## config.mk

```make
export PLATFORM = asap7
export DESIGN_NAME = aes_stream_ctrl
export DESIGN_NICKNAME = d
export VERILOG_FILES = /design/src/rtl/aes_stream_ctrl.sv
export SDC_FILE = /design/constraint.sdc
export NUM_CORES = 1
export LEC_CHECK = 0
export BUFFER_PORTS_ARGS = -buffer_cell BUFx2_ASAP7_75t_R
export CORE_UTILIZATION = 40
export CORNER = TC
export DETAILED_ROUTE_END_ITERATION = 16
export SYNTH_ARGS = -nofsm -noshare
export SYNTH_HDL_FRONTEND = slang
export SYNTH_SLANG_ARGS = --single-unit
```

## constraint.sdc

```tcl
# times in ps, capacitances in fF
create_clock -name clk -period 2440 [get_ports clk]
set_input_delay 244 -clock clk [delete_from_list [all_inputs] [get_ports clk]]
set_output_delay 244 -clock clk [all_outputs]
set_load 5 [all_outputs]
```

## src/rtl/aes_stream_ctrl.sv

```systemverilog
// Stream sequencer between 32-bit AXI4-Stream ports and a 128-bit AES core: command parsing, key load, block assembly/serialization.
// Optional AES_CTRL_SWAP_EN: byte-swap every data/key word on the way in and every result word on the way out.
module aes_stream_ctrl #(
    parameter logic [7:0] CMD_SETKEY = 8'h20,
    parameter logic [7:0] CMD_ENC    = 8'h10,
    parameter logic [7:0] CMD_DEC    = 8'h11
) (
    input  logic         clk,
    input  logic         reset,
    input  logic [31:0]  s_axis_tdata,
    input  logic         s_axis_tvalid,
    output logic         s_axis_tready,
    input  logic         s_axis_tlast,
    output logic [31:0]  m_axis_tdata,
    output logic         m_axis_tvalid,
    input  logic         m_axis_tready,
    output logic         m_axis_tlast,
    output logic [127:0] core_key,
    output logic         core_key_load,
    output logic [127:0] core_in,
    output logic         core_decrypt,
    output logic         core_start,
    input  logic [127:0] core_out,
    input  logic         core_done,
    output logic         err,
    input  logic         err_clr
);

    typedef enum logic [2:0] {
        ST_IDLE,
        ST_KEY,
        ST_LOADKEY,
        ST_BLK_IN,
        ST_CORE,
        ST_BLK_OUT,
        ST_DRAIN
    } state_t;

    state_t state_reg, state_next;

    logic         s_tready_reg, s_tready_next;
    logic         m_tvalid_reg;
    logic         m_tlast_reg;
    logic [31:0]  m_tdata_reg;
    logic         core_start_reg, core_start_next;
    logic         core_key_load_reg, core_key_load_next;
    logic         core_decrypt_reg;
    logic [127:0] core_key_reg;
    logic [127:0] core_in_reg;
    logic         err_reg;
    logic         err_set;
    logic [95:0]  in_buf_reg;
    logic [1:0]   in_cnt_reg;
    logic [95:0]  out_buf_reg;
    logic [1:0]   out_cnt_reg;
    logic         last_flag_reg;

    logic         s_accept;
    logic         m_accept;
    logic [7:0]   cmd_code;
    logic         in_last_word;
    logic [31:0]  in_word;
    logic [127:0] core_out_sw;
    logic [127:0] block_full;

`ifdef AES_CTRL_SWAP_EN
    genvar gi;
    generate
        for (gi = 0; gi < 4; gi++) begin : g_in_swap
            assign in_word[8*gi +: 8] = s_axis_tdata[8*(3-gi) +: 8];
        end
        // byte gi%4 of word gi/4 takes byte 3-gi%4 of the same word
        for (gi = 0; gi < 16; gi++) begin : g_out_swap
            assign core_out_sw[8*gi +: 8] = core_out[8*((gi/4)*4 + 3 - (gi%4)) +: 8];
        end
    endgenerate
`else
    assign in_word     = s_axis_tdata;
    assign core_out_sw = core_out;
`endif

    assign s_accept     = s_axis_tvalid && s_tready_reg;
    assign m_accept     = m_tvalid_reg && m_axis_tready;
    assign cmd_code     = s_axis_tdata[31:24];
    assign in_last_word = (in_cnt_reg == 2'd3);
    assign block_full   = {in_buf_reg, in_word};

    always_ff @(posedge clk or posedge reset) begin
        if (reset) begin
            state_reg <= ST_IDLE;
        end else begin
            state_reg <= state_next;
        end
    end

    always_comb begin
        state_next = state_reg;
        err_set    = 1'b0;
        case (state_reg)
            ST_IDLE: begin
                if (s_accept) begin
                    if (s_axis_tlast) begin
                        err_set = 1'b1;
                    end else if (cmd_code == CMD_SETKEY) begin
                        state_next = ST_KEY;
                    end else if (cmd_code == CMD_ENC || cmd_code == CMD_DEC) begin
                        state_next = ST_BLK_IN;
                    end else begin
                        err_set    = 1'b1;
                        state_next = ST_DRAIN;
                    end
                end
            end
            ST_KEY: begin
                if (s_accept) begin
                    if (in_last_word) begin
                        if (s_axis_tlast) begin
                            state_next = ST_LOADKEY;
                        end else begin
                            err_set    = 1'b1;
                            state_next = ST_DRAIN;
                        end
                    end else if (s_axis_tlast) begin
                        err_set    = 1'b1;
                        state_next = ST_IDLE;
                    end
                end
            end
            ST_LOADKEY: state_next = ST_IDLE;
            ST_BLK_IN: begin
                if (s_accept) begin
                    if (in_last_word) begin
                        state_next = ST_CORE;
                    end else if (s_axis_tlast) begin
                        err_set    = 1'b1;
                        state_next = ST_IDLE;
                    end
                end
            end
            ST_CORE: begin
                if (core_done) begin
                    state_next = ST_BLK_OUT;
                end
            end
            ST_BLK_OUT: begin
                if (m_accept && out_cnt_reg == 2'd3) begin
                    state_next = last_flag_reg ? ST_IDLE : ST_BLK_IN;
                end
            end
            ST_DRAIN: begin
                if (s_accept && s_axis_tlast) begin
                    state_next = ST_IDLE;
                end
            end
            default: state_next = ST_IDLE;
        endcase
    end

    // Registered outputs are derived from the upcoming state so they line up with it.
    always_comb begin
        s_tready_next      = (state_next == ST_IDLE) || (state_next == ST_KEY) ||
                             (state_next == ST_BLK_IN) || (state_next == ST_DRAIN);
        core_start_next    = (state_reg == ST_BLK_IN) && (state_next == ST_CORE);
        core_key_load_next = (state_next == ST_LOADKEY);
    end

    always_ff @(posedge clk or posedge reset) begin
        if (reset) begin
            s_tready_reg      <= 1'b0;
            m_tvalid_reg      <= 1'b0;
            m_tlast_reg       <= 1'b0;
            m_tdata_reg       <= 32'd0;
            core_start_reg    <= 1'b0;
            core_key_load_reg <= 1'b0;
            core_decrypt_reg  <= 1'b0;
            core_key_reg      <= 128'd0;
            core_in_reg       <= 128'd0;
            err_reg           <= 1'b0;
            in_buf_reg        <= 96'd0;
            in_cnt_reg        <= 2'd0;
            out_buf_reg       <= 96'd0;
            out_cnt_reg       <= 2'd0;
            last_flag_reg     <= 1'b0;
        end else begin
            s_tready_reg      <= s_tready_next;
            core_start_reg    <= core_start_next;
            core_key_load_reg <= core_key_load_next;

            if (s_accept && (state_reg == ST_KEY || state_reg == ST_BLK_IN)) begin
                in_buf_reg <= {in_buf_reg[63:0], in_word};
                in_cnt_reg <= s_axis_tlast ? 2'd0 : in_cnt_reg + 2'd1;
            end

            if (state_reg == ST_IDLE && state_next == ST_BLK_IN) begin
                core_decrypt_reg <= (cmd_code == CMD_DEC);
            end

            if (state_reg == ST_KEY && state_next == ST_LOADKEY) begin
                core_key_reg <= block_full;
            end

            if (core_start_next) begin
                core_in_reg   <= block_full;
                last_flag_reg <= s_axis_tlast;
            end

            if (state_reg == ST_CORE && core_done) begin
                m_tdata_reg  <= core_out_sw[127:96];
                out_buf_reg  <= core_out_sw[95:0];
                m_tvalid_reg <= 1'b1;
                m_tlast_reg  <= 1'b0;
                out_cnt_reg  <= 2'd0;
            end else if (m_accept) begin
                if (out_cnt_reg == 2'd3) begin
                    m_tvalid_reg <= 1'b0;
                    m_tlast_reg  <= 1'b0;
                    m_tdata_reg  <= 32'd0;
                end else begin
                    m_tdata_reg <= out_buf_reg[95:64];
                    out_buf_reg <= {out_buf_reg[63:0], 32'd0};
                    m_tlast_reg <= last_flag_reg && (out_cnt_reg == 2'd2);
                    out_cnt_reg <= out_cnt_reg + 2'd1;
                end
            end

            // a same-cycle error wins over the clear
            if (err_set) begin
                err_reg <= 1'b1;
            end else if (err_clr) begin
                err_reg <= 1'b0;
            end
        end
    end

    assign s_axis_tready = s_tready_reg;
    assign m_axis_tdata  = m_tdata_reg;
    assign m_axis_tvalid = m_tvalid_reg;
    assign m_axis_tlast  = m_tlast_reg;
    assign core_key      = core_key_reg;
    assign core_key_load = core_key_load_reg;
    assign core_in       = core_in_reg;
    assign core_decrypt  = core_decrypt_reg;
    assign core_start    = core_start_reg;
    assign err           = err_reg;

endmodule

```

==> metrics.md, run 1 <==
| Metric | Value |
|---|---|
| Synth unique cells | `29` |
| Layout net count | `3169` |
| Number of buffers inserted by hold repair at cts | `0` |
| Final critical path time including I/O delays and setup | `779 ps` |
| Crit Path Category | `input pin to register` |
| Total detailed-routing wirelength | `approximately 8500 µm` |
| Avg WL per Cell | `approximately 2.6 µm` |
| Initial cell density of the core | `approximately 40%` |
| Number of DRC markers in iteration 0 | `732` |
| Vias in the first global route | `~21k` |
| Total chip power | `1.08 mW` |
| Max-Cap Viols | `0` |
| Number of buffers inserted during clock tree synthesis | `28` |
| Final period util | `a little under a third` |
| Slew @ Worst Pin | `roughly 350 ps` |
| Series of cell instances along the critical path | `BUFx2 > OR5x1 > OR4x1 > AO33x2 > OR4x1 > BUFx6f > NAND3x2 > BUFx6f > BUFx24 > AOI21x1` |
| Netlist Area Pre-Place | `between 300 and 400 µm²` |
| Static leakage power | `approximately 280 nW` |
| Number of flip-flops and latches in the synthesized netlist | `495` |
| Final instance area | `395 µm²` |
| Count of buffers from port buffering | `461` |
| Vias per cell | `7.08` |
| Clock latency reported for the late side of the worst-skew pair | `105 ps` |
| Sum of overflow across all layers after global routing | `0` |
| Delay of the slowest critical-path stage | `153 ps` |
| Worst reg-to-reg setup slack | `roughly 1700 ps` |
| CTS tree | `built` |
| Crit path max-delay cell type | `NAND3x2_ASAP7_75t_R` |
| Slew headroom | `-8.38%` |
| Cells after Synth | `2149` |
| Final hold vios | `0` |
| Number of optimization iterations in the first detailed-route pass | `4` |
| ANT nets after route | `0` |
| Class of the tightest hold or removal check | `register to register` |
| Routed via count | `roughly 23k` |
| Post-CTS setup-driven buffer insertion count | `0` |
| Synth area leader | `DFFASRHQNx1_ASAP7_75t_R` |
| Endpoint class of the critical path | `register` |
| VDD IR max | `979 µV` |
| Die width | `30.7 µm` |
| Violated checks | `slew limit` |
| Sum of M4 wire segment lengths after detailed routing | `a little over 800 µm` |
| Placeable core region | `821 µm²` |
| Buffer depth of the longest clock path | `3` |
| Routed length on M2 | `3280 µm` |
| Final sum of negative setup slack | `0 ps` |
| Portion of synthesized cell area occupied by the leading cell type | `56.8%` |
| Area Growth Syn to Fin | `19.8%` |
| Detailed-route DRC error count | `0` |
| Final count of pins violating max slew | `33` |
| Maximum operating frequency | `1280 MHz` |
| Count of antenna diodes in the layout | `0` |
| Clock skew | `11.8 ps` |
| Placed wire-length estimate after detailed placement | `5960 µm` |
| Global routing usage summed across all routing layers | `between 10% and 20%` |
| RSZ-0062 raised after global routing | `no` |
| Biggest fanout along the worst timing path | `about 130` |
| Clk sink count | `495` |
| Mean area per synthesized cell | `0.154 µm²` |
| Fraction of final layout cells with drive strength greater than 1 | `29.9%` |
| Wire length of the first global-routing pass | `12600 µm` |
| Top cell family by delay on the critical path | `simple AND/OR/NAND/NOR gates` |
| Status | `complete, but fails checks` |
| Routed wl M3 | `3970 µm` |
| Cell area after placement | `381 µm²` |
| Final count of negative-setup-slack endpoints | `0` |
| Cell types with the largest area share after synthesis | `DFFASRHQNx1_ASAP7_75t_R (57%), AOI21x1_ASAP7_75t_R (6.9%), OA21x2_ASAP7_75t_R (6.0%)` |
| Root buffer selected by CTS | `BUFx8_ASAP7_75t_R` |
| Final weighted congestion of routability-driven global placement | `0.585` |
| I/O Pins | `462` |
| Bufs and invs on worst path | `4` |
| Category of the worst setup path launch point | `input pin` |
| H-tree lvl count | `1` |
| Sequential share of the synthesized area | `a little under three fifths` |
| Power per unit of standard cell area | `2730 mW/mm²` |
| Pin count of the biggest net entering global routing | `154` |
| Vertical extent of the die | `30.7 µm` |
| Required @ worst endpoint | `2528 ps` |
| Gates resized, CTS repair | `0` |
| Data arrival time of the critical path | `867 ps` |
| Clock-pin transition on the worst setup and hold timing paths | `about 16 ps` |
| Floorplan die area | `944 µm²` |
| Warning count from the yosys run | `1` |
| Cell Rows | `106` |
[metal layers]
layer / vias up / global-route usage (%) / share of wire (%)
M5: 0 / 3.25 / 5.4
M1: 8143 / - / -
M6: 0 / 0 / 0
M3: 1564 / 20.3 / 47
M4: 323 / 2.37 / 9.7
M2: 13223 / 26.3 / 38
M7: - / 0 / 0
[cells by family (layout without fill, tap and decap cells)]
logic type	after synthesis	after routing	synth area share [%]
other	1	495	0.0133
DFF	495	495	56.8
buffers and inverters	593	970	10.1
and+or+nand+nor	459	459	12.8
xor gates and xnor gates	2	2	0.0972
AOI/OAI and AO/OA	599	599	20.1
[cells in the final DEF, fill, tap and decap left out, types with 7 or more instances in the layout]
master                   count
AND4x1_ASAP7_75t_R         131
BUFx2_ASAP7_75t_R          467
AND2x2_ASAP7_75t_R          71
OA211x2_ASAP7_75t_R         68
TIEHIx1_ASAP7_75t_R        495
NAND2x1_ASAP7_75t_R        199
DFFASRHQNx1_ASAP7_75t_R    495
BUFx16f_ASAP7_75t_R         26
OR2x2_ASAP7_75t_R           32
BUFx10_ASAP7_75t_R           7
AOI21x1_ASAP7_75t_R        194
BUFx24_ASAP7_75t_R           7
AO21x1_ASAP7_75t_R          73
OA21x2_ASAP7_75t_R         193
AO22x1_ASAP7_75t_R          33
AO221x1_ASAP7_75t_R         32
INVx1_ASAP7_75t_R          436
[path summary, 6_finish.rpt]
| path | cells after the start | start | endpoint |
|---|---|---|---|
| min | 1 | core_key[19] | core_key[19] |
| max reg2reg | 10 | state_reg[0] | core_key[62] |
| min reg2reg | 1 | core_key[19] | core_key[19] |
| max in group asynchronous | 5 | reset | core_key[88] |
| min in group asynchronous | 2 | reset | core_in[100] |
| max | 10 | s_axis_tdata[31] | core_key[62] |
[synth_stat cells]
| library cell | count |
|---|---|
| AND2x2_ASAP7_75t_R | 71 |
| DFFASRHQNx1_ASAP7_75t_R | 495 |
| BUFx12f_ASAP7_75t_R | 12 |
| AOI211x1_ASAP7_75t_R | 1 |
| AND3x1_ASAP7_75t_R | 6 |
| INVx1_ASAP7_75t_R | 437 |
| AO33x2_ASAP7_75t_R | 1 |
| OR3x1_ASAP7_75t_R | 6 |
| OA211x2_ASAP7_75t_R | 68 |
| OR2x2_ASAP7_75t_R | 32 |
| TIEHIx1_ASAP7_75t_R | 1 |
| AO32x1_ASAP7_75t_R | 2 |
| OAI21x1_ASAP7_75t_R | 2 |
| NOR2x1_ASAP7_75t_R | 6 |
| OA21x2_ASAP7_75t_R | 193 |
| OR4x1_ASAP7_75t_R | 5 |
| XNOR2x2_ASAP7_75t_R | 2 |
| AND4x1_ASAP7_75t_R | 131 |
| BUFx3_ASAP7_75t_R | 15 |
| AO22x1_ASAP7_75t_R | 33 |
| INVx2_ASAP7_75t_R | 2 |
| BUFx6f_ASAP7_75t_R | 4 |
| AO221x1_ASAP7_75t_R | 32 |
| AOI21x1_ASAP7_75t_R | 194 |
| BUFx2_ASAP7_75t_R | 123 |
| NAND2x1_ASAP7_75t_R | 199 |
| OR5x1_ASAP7_75t_R | 2 |
| NAND3x2_ASAP7_75t_R | 1 |
| AO21x1_ASAP7_75t_R | 73 |
[final cells by class]
type | instances | area, µm²
Inverter | 439 | 19.4
Tie cell | 495 | 21.7
Fill cell | 4357 | 425
Clock inverter | 8 | 0.962
Multi-Input combinational cell | 1060 | 109
Timing Repair Buffer | 483 | 38.7
Tap cell | 266 | 7.76
Clock buffer | 40 | 10.3
Sequential cell | 495 | 188
[through the flow]
stage / util [%] / setup slack (ps) / hold slack, ps / std cells
floorplan: - / 814 / 56.2 / 2643
CTS: 47.8 / 1678 / 57.9 / 3279
detailed placement: 46.4 / 1577 / 58.2 / 3231
global route: 48.2 / 1654 / 59.1 / 3286
global placement: 46.4 / 1579 / 58.2 / 3231
finish: 48.2 / 1661 / 56.9 / 3286
[power breakdown]
group / internal, mW / switching [mW] / total [mW] / leakage [nW]
logic: 0.190 / 0.280 / 0.470 / 175
clock network: 0.0898 / 0.0858 / 0.176 / 16.9
registers: 0.354 / 0.0808 / 0.435 / 87.2
total: 0.633 / 0.447 / 1.08 / 279
Note: power is estimated with default switching activity, not from simulation.
==> run 2: changes to the inputs <==
Clock period 2440 ps to 670 ps, I/O delays scaled along.
==> run 2 against run 1 <==
The run now ends clean. First-iteration DRC count fell by 9.0%. Largest cell class unchanged. Critical path depth down 2. Wire length up 2.3%. Register-to-register slack got worse by 1600 ps. Total power grew to 3.7 times the previous value. Clock power rose to 3.8 times the previous value. Clock skew fell by 0.62 ps. Via count grew 6.2%. Clock-buffer cell count rose by 4. Sequential power grew to 3.6 times the previous value. Sequential cell count is the same. Setup slack worse by 1500 ps.
==> metrics.md, run 2 (synthesis gave the netlist of run 1 again) <==
| Metric | Value |
|---|---|
| Status | `completed` |
| Static leakage power | `296 nW (+6.2%)` |
| Clock-pin transition on the worst setup and hold timing paths | `17 ps (about the same)` |
| Global routing usage summed across all routing layers | `10.8% (+0.24 points)` |
| Buffer depth of the longest clock path | `3 (unchanged)` |
| Number of cells on the critical path | `8 (-2)` |
| Total chip power | `4.01 mW (+270%)` |
| Category of the worst setup path launch point | `register` |
| Crit Path Category | `register to register` |
| Most frequent cells in the layout | `BUFx2_ASAP7_75t_R (728), DFFASRHQNx1_ASAP7_75t_R (495), TIEHIx1_ASAP7_75t_R (495), INVx1_ASAP7_75t_R (436), NAND2x1_ASAP7_75t_R (199)` |
| VDD IR max | `3830 µV (+290%)` |
| Critical path startpoint | `s_axis_tready` |
| Count of antenna diodes in the layout | `0 (unchanged)` |
| Number of cells on the worst reg-to-reg path | `8 (-2)` |
| Clock skew | `11.2 ps (-0.624 ps)` |
| Die width | `30.7 µm (unchanged)` |
| Worst reg-to-reg setup slack | `146 ps (-1556 ps)` |
| Final instance area | `415 µm² (+4.9%)` |
| Final critical path time including I/O delays and setup | `524 ps` |
| Final sum of negative setup slack | `0 ps (unchanged)` |
| Most frequent standard cell in the layout excluding fill and tap cells | `BUFx2_ASAP7_75t_R` |
| Post-route worst hold slack | `6.22 ps (-50.7 ps)` |
| Endpoint class of the critical path | `register` |
| Slew @ Worst Pin | `294 ps (-53.1 ps)` |
| Placed wire-length estimate after detailed placement | `6040 µm (+1.2%)` |
| Post-route non-filler standard cell count | `3553 (+8.1%)` |
| Final hold vios | `0 (unchanged)` |
| Number of DRC markers in iteration 0 | `666 (-9.0%)` |
| Crit path to | `core_in[103]` |
| ANT nets after route | `0 (unchanged)` |
| Layout net count | `3435 (+8.4%)` |
| RSZ-0062 raised after global routing | `no` |
| Slew headroom | `8.22% (+17 points)` |
| Power per unit of standard cell area | `9660 mW/mm² (+250%)` |
| Data arrival time of the critical path | `600 ps (-267 ps)` |
| Maximum operating frequency | `approximately 1900 MHz` |
| Finished Core Util | `50.5% (+2.4 points)` |
| Reg2Reg Launch Point | `s_axis_tready` |
| Vias in the first global route | `22.1k (+5.5%)` |
| Delay of the slowest critical-path stage | `65 ps (-88 ps)` |
| Class of the tightest hold or removal check | `input pin to register` |
| Final count of negative-setup-slack endpoints | `0 (unchanged)` |
| Placed Cells incl. Taps | `3236 (+0.15%)` |
| Sum of overflow across all layers after global routing | `0 (unchanged)` |
| Post-CTS setup-driven buffer insertion count | `0 (unchanged)` |
| H-tree lvl count | `1 (unchanged)` |
| Pin count of the biggest net entering global routing | `159 (+3.2%)` |
| Crit path max-delay cell type | `BUFx24_ASAP7_75t_R` |
| Number of buffers inserted during clock tree synthesis | `29 (+3.6%)` |
| Detailed-route DRC error count | `0 (unchanged)` |
| Final period util | `between 70% and 80%` |
| Placeable core region | `821 µm² (unchanged)` |
| Clock latency reported for the late side of the worst-skew pair | `101 ps (-4 ps)` |
| Top cell family by delay on the critical path | `buffers and inverters` |
| CTS tree | `built` |
| Startpoint of the most critical hold path | `core_out[67]` |
| Capture instance of the worst register-to-register path | `core_in[103]` |
| Cell Rows | `106 (unchanged)` |
| Vertical extent of the die | `30.7 µm (unchanged)` |
| Wire length of the first global-routing pass | `12900 µm (+2.7%)` |
| Final weighted congestion of routability-driven global placement | `0.580 (-0.84%)` |
| Bufs and invs on worst path | `4 (unchanged)` |
| Fraction of final layout cells with drive strength greater than 1 | `35.6% (+5.7 points)` |
| Cell area after placement | `382 µm² (+0.19%)` |
| Clk sink count | `495 (unchanged)` |
| Series of cell instances along the critical path | `INVx1 > AND3x1 > NAND2x1 > OR4x1 > INVx8 > BUFx24 > BUFx3 > OA21x2` |
| Final worst-path setup slack | `146 ps (-1514 ps)` |
| Post-Place Setup Slack | `195 ps (-1382 ps)` |
| Vias per cell | `6.95 (-1.7%)` |
| Floorplan die area | `944 µm² (unchanged)` |
| Biggest fanout along the worst timing path | `78 (-41%)` |
| Total detailed-routing wirelength | `8730 µm (+2.3%)` |
| Final count of pins violating max slew | `0 (-100%)` |
| Initial cell density of the core | `40.2% (unchanged)` |
| Required @ worst endpoint | `747 ps (-1781 ps)` |
| Area Growth Syn to Fin | `25.7%` |
| I/O Pins | `462 (unchanged)` |
| Count of buffers from port buffering | `461 (unchanged)` |
| Number of optimization iterations in the first detailed-route pass | `4 (unchanged)` |
| Root buffer selected by CTS | `BUFx8_ASAP7_75t_R` |
| Max-Cap Viols | `0 (unchanged)` |
| Routed via count | `24.7k (+6.2%)` |
| Avg WL per Cell | `2.46 µm (-5.4%)` |
-- run 2: cell types whose count changed in the layout (fill, tap and decap cells not counted) --
cell / change
BUFx10_ASAP7_75t_R: +4
BUFx2_ASAP7_75t_R: +261
BUFx24_ASAP7_75t_R: -3
BUFx3_ASAP7_75t_R: +2
BUFx6f_ASAP7_75t_R: +3
BUFx8_ASAP7_75t_R: +2
CKINVDCx10_ASAP7_75t_R: -1
INVx11_ASAP7_75t_R: +1
INVx13_ASAP7_75t_R: +1
INVx3_ASAP7_75t_R: -1
INVx4_ASAP7_75t_R: -1
INVx5_ASAP7_75t_R: -2
INVx6_ASAP7_75t_R: +1
-- run 2: worst min-delay path, cell delays in order --
cell,delay (ps)
BUFx2_ASAP7_75t_R,15
BUFx2_ASAP7_75t_R,18
AO21x1_ASAP7_75t_R,20
-- run 2: area by class of cell --
| cell class | instances | area (µm²) |
|---|---|---|
| Clock inverter | 6 | 0.671 |
| Timing Repair Buffer | 748 | 57.2 |
| Fill cell | 4222 | 406 |
| Tap cell | 266 | 7.76 |
| Clock buffer | 44 | 11.3 |
| Sequential cell | 495 | 188 |
| Multi-Input combinational cell | 1060 | 109 |
| Inverter | 439 | 19.5 |
| Tie cell | 495 | 21.7 |
-- run 2: worst min path at each step --
stage / to / slack (ps) / cells past startpoint
2_1_floorplan: core_key[0] / 56 / 1
3_3_place_gp: core_key[6] / 58 / 1
3_5_place_dp: core_key[26] / 58 / 1
4_1_cts: out_buf_reg[67] / 0.01 / 3
5_1_grt: m_axis_tdata[15] / 0.07 / 3
6_report: out_buf_reg[67] / 6 / 3
-- run 2: report_power, final --
group | total [mW] | internal (mW) | switching, mW | leakage [nW]
clock network | 0.671 | 0.358 | 0.313 | 18.3
logic | 1.76 | 0.715 | 1.04 | 190
registers | 1.58 | 1.29 | 0.289 | 87.2
-- run 2: layer usage --
layer | vias to the layer above | track usage [%] | routed length, µm
M1 | 8675 | - | -
M2 | 13983 | 26.3 | 3250
M3 | 1735 | 21.8 | 4220
M4 | 313 | 2.57 | 923
M5 | 0 | 2.48 | 333
M6 | 0 | 0 | 0
M7 | - | 0 | 0
-- run 2: what timing repair did --
action	CTS	global route
hold buffers	247	16
gates resized for setup	0	0
endpoints found under the hold margin	211	56
==> run 3: changes to the inputs <==
Settings changed: ABC_AREA set to 1.
Clock period 670 ps to 430 ps, I/O delays scaled along.
==> run 3 against run 2 <==
The flow now finishes with violations (setup timing). Critical path depth up 2. Global-route usage grew 0.29 points. Sequential cell count unchanged. Area after synthesis is 6.8% higher. Synthesized cell count up 11%. Via count grew 9.6%. Setup slack got worse by 150 ps. Clock-buffer cell count stayed put. Critical path type unchanged. Largest cell class unchanged. Highest routed layer is now M6.
==> metrics.md, run 3 <==
| Metric | Value |
|---|---|
| Warning count from the yosys run | `1 (unchanged)` |
| Routed via count | `27.1k (+9.6%)` |
| Series of cell instances along the critical path | `BUFx3 > NAND3x1 > NOR2x2 > INVx2 > BUFx6f > NAND2x2 > INVx1 > BUFx5 > AO221x1 > BUFx2` |
| Fraction of registers with async set or reset after synthesis | `100% (unchanged)` |
| Fraction of final layout cells with drive strength greater than 1 | `29.5% (-6.0 points)` |
| Status | `complete, but fails checks` |
| Leading cell type by number of instances after synthesis | `DFFASRHQNx1_ASAP7_75t_R` |
| Clock latency reported for the late side of the worst-skew pair | `103 ps (+2 ps)` |
| Initial cell density of the core | `40.4% (+0.19 points)` |
| Clk sink count | `495 (unchanged)` |
| Sum of overflow across all layers after global routing | `0 (unchanged)` |
| Number of fill cells | `4460 (+5.6%)` |
| Number of cells on the worst reg-to-reg path | `10 (+2)` |
| Cell types with the largest area share after synthesis | `DFFASRHQNx1_ASAP7_75t_R (53%), AO21x1_ASAP7_75t_R (7.5%), NOR2x1_ASAP7_75t_R (7.1%)` |
| Most frequent standard cell in the layout excluding fill and tap cells | `BUFx2_ASAP7_75t_R` |
| Clock-pin transition on the worst setup and hold timing paths | `19 ps (+2 ps)` |
| Vias in the first global route | `25.2k (+14%)` |
| Area of combinational cells with multiple inputs | `129 µm² (+18%)` |
| Count of antenna diodes in the layout | `0 (unchanged)` |
| Final instance area | `458 µm² (+10%)` |
| Power per unit of standard cell area | `15500 mW/mm² (+60%)` |
| Pin count of the biggest net entering global routing | `164 (+3.1%)` |
| CTS tree | `built` |
| Mean area per synthesized cell | `0.148 µm² (-3.8%)` |
| Cell area after placement | `410 µm² (+7.4%)` |
| Number of buffers inserted during clock tree synthesis | `28 (-3.4%)` |
| Vias per cell | `6.66 (-4.2%)` |
| Maximum operating frequency | `2310 MHz (+21%)` |
| Category of the worst setup path launch point | `register` |
| Count of buffers from port buffering | `461 (unchanged)` |
| Synthesized-area fraction occupied by ao, oa, aoi and oai cells | `16.4% (-3.7 points)` |
| Vertical extent of the die | `31.7 µm (+3.1%)` |
| Post-synthesis share of cell area spent on and, or, nand and nor gates | `20.2% (+7.4 points)` |
| Finished Core Util | `52.4% (+1.9 points)` |
| Most frequent cells in the layout | `BUFx2_ASAP7_75t_R (940), DFFASRHQNx1_ASAP7_75t_R (495), TIEHIx1_ASAP7_75t_R (495), INVx1_ASAP7_75t_R (473), AO21x1_ASAP7_75t_R (304)` |
| Wire length of the first global-routing pass | `14200 µm (+9.9%)` |
| Portion of synthesized cell area occupied by the leading cell type | `53.2% (-3.6 points)` |
| Slew @ Worst Pin | `219 ps (-74.4 ps)` |
| Adder-cell share of the synthesized area | `0% (unchanged)` |
| Final hold vios | `0 (unchanged)` |
| Max-Cap Viols | `0 (unchanged)` |
| Netlist Area Pre-Place | `353 µm² (+6.8%)` |
| Final worst-path setup slack | `-2.67 ps (-149 ps)` |
| Number of DRC markers in iteration 0 | `725 (+8.9%)` |
| Cell depth of the worst hold path | `4 (+1)` |
| Layout net count | `3934 (+15%)` |
| Crit Path Category | `register to register` |
| Die width | `31.7 µm (+3.1%)` |
| VDD IR max | `5460 µV (+42%)` |
| Floorplan die area | `0.00100 mm² (+6.4%)` |
| Total detailed-routing wirelength | `9510 µm (+9.0%)` |
| Delay of the slowest critical-path stage | `71 ps (+6 ps)` |
| Final critical path time including I/O delays and setup | `433 ps (-90.8 ps)` |
| Class of the tightest hold or removal check | `input pin to register` |
| Synth area leader | `DFFASRHQNx1_ASAP7_75t_R` |
| Ys flop type | `DFFASRHQNx1_ASAP7_75t_R` |
| Endpoint class of the critical path | `register` |
| Number of cells on the critical path | `10 (+2)` |
| Required @ worst endpoint | `514 ps (-233 ps)` |
| ANT nets after route | `0 (unchanged)` |
| Static leakage power | `315 nW (+6.4%)` |
| Seq. cell area | `188 µm² (unchanged)` |
| Crit path max-delay cell type | `DFFASRHQNx1_ASAP7_75t_R` |
| Data arrival time of the critical path | `517 ps (-84 ps)` |
| Detailed-route DRC error count | `0 (unchanged)` |
| Sequential share of the synthesized area | `53.2% (-3.6 points)` |
| Bufs and invs on worst path | `6 (+2)` |
| Main combinational cell family by area after synthesis | `simple AND/OR/NAND/NOR gates` |
| Cells after Synth | `2386 (+11%)` |
| Post-route worst hold slack | `5.01 ps (-1.22 ps)` |
| Final weighted congestion of routability-driven global placement | `0.594 (+2.4%)` |
| Slew headroom | `31.5% (+23 points)` |
| I/O Pins | `462 (unchanged)` |
| Final count of negative-setup-slack endpoints | `11 (+11)` |
| Synth top cells by count | `DFFASRHQNx1_ASAP7_75t_R (495), INVx1_ASAP7_75t_R (474), AO21x1_ASAP7_75t_R (304)` |
| Top cell family by delay on the critical path | `buffers and inverters` |
| Violated checks | `setup timing` |
| Clock skew | `11.8 ps (+0.615 ps)` |
| Global routing usage summed across all routing layers | `11.1% (+0.29 points)` |
| Cell Rows | `109 (+2.8%)` |
| Placed wire-length estimate after detailed placement | `6680 µm (+11%)` |
| Synthesized-area fraction occupied by xor and xnor cells | `0.0455% (-0.052 points)` |
| Buffer depth of the longest clock path | `3 (unchanged)` |
| Number of flip-flops and latches in the synthesized netlist | `495 (unchanged)` |
| Final period util | `101% (+22 points)` |
| Synth unique cells | `32 (+10%)` |
| Biggest fanout along the worst timing path | `63 (-19%)` |
| Number of optimization iterations in the first detailed-route pass | `4 (unchanged)` |
| Area Growth Syn to Fin | `29.8%` |
| Post-Place Setup Slack | `26.0 ps (-169 ps)` |
| Root buffer selected by CTS | `BUFx8_ASAP7_75t_R` |
| H-tree lvl count | `1 (unchanged)` |
| Avg WL per Cell | `2.34 µm (-4.7%)` |
| Final count of pins violating max slew | `0 (unchanged)` |
| Placeable core region | `872 µm² (+6.3%)` |
run 3: cell count changes after synthesis, moves of 34 or more:
cell,delta
NOR2x1_ASAP7_75t_R,+280
NAND3x1_ASAP7_75t_R,+135
INVx1_ASAP7_75t_R,+37
AND4x1_ASAP7_75t_R,-131
AOI21x1_ASAP7_75t_R,-192
AND3x1_ASAP7_75t_R,+47
AND2x2_ASAP7_75t_R,-54
AO21x1_ASAP7_75t_R,+231
OAI21x1_ASAP7_75t_R,+149
OA21x2_ASAP7_75t_R,-179
OA211x2_ASAP7_75t_R,-67
NAND2x1_ASAP7_75t_R,-34
run 3: repair_timing:
item	CTS	global route
endpoints found under the hold margin	307	0
setup buffers	0	8
setup endpoints to repair	0	66
hold buffers	474	0
run 3: area by class of cell:
type,count,area share [%]
Tap cell,273,1.74
Inverter,480,4.65
Tie cell,495,4.73
Clock buffer,44,2.41
Multi-Input combinational cell,1250,28.3
Sequential cell,495,41.0
Clock inverter,8,0.147
Timing Repair Buffer,1017,17.1
run 3: path summary, 6_finish.rpt:
kind	slack [ps]	from	to
max reg2reg	-3	state_reg[0]	out_buf_reg[86]
min in group asynchronous	13	reset	core_in[89]
min	5	s_axis_tdata[8]	in_buf_reg[8]
min reg2reg	56	m_axis_tdata[10]	m_axis_tdata[10]
max	-3	state_reg[0]	out_buf_reg[86]
max in group asynchronous	288	reset	in_buf_reg[45]
run 3: per-stage QoR:
stage	power, mW	cells	setup TNS (ps)
finish	7.08	4062	-19.4
global route	7.32	4062	-3.02
CTS	7.07	4053	0
detailed placement	5.82	3527	0
global placement	5.78	3527	0
floorplan	5.12	2880	0
run 3: layer usage:
layer  track usage [%]  vias to the layer above  routed length, µm
M2                26.0                    15126               3470
M6                   0                        0                  3
M1                   -                     9748                  -
M7                   0                        -                  0
M5                2.45                        2                390
M4                2.91                      395                971
M3                23.0                     1800               4680
run 3: kinds of logic after synthesis:
| logic type | Yosys count |
|---|---|
| AOI/OAI and AO/OA | 559 |
| xor gates and xnor gates | 1 |
| buffers and inverters | 640 |
| DFF | 495 |
| other | 1 |
| and+or+nand+nor | 690 |
run 3: worst min-delay path: stages:
cell and delay [ps]:
BUFx2_ASAP7_75t_R 15, BUFx2_ASAP7_75t_R 17, BUFx2_ASAP7_75t_R 23, AO21x1_ASAP7_75t_R 23
run 3: where the power goes:
group | switching, mW | internal (mW) | leakage [nW] | total (mW)
Combinational | 2.37 | 1.37 | 210 | 3.74
Clock | 0.491 | 0.540 | 17.7 | 1.03
Sequential | 0.274 | 2.04 | 87.1 | 2.31
Total | 3.13 | 3.95 | 315 | 7.08
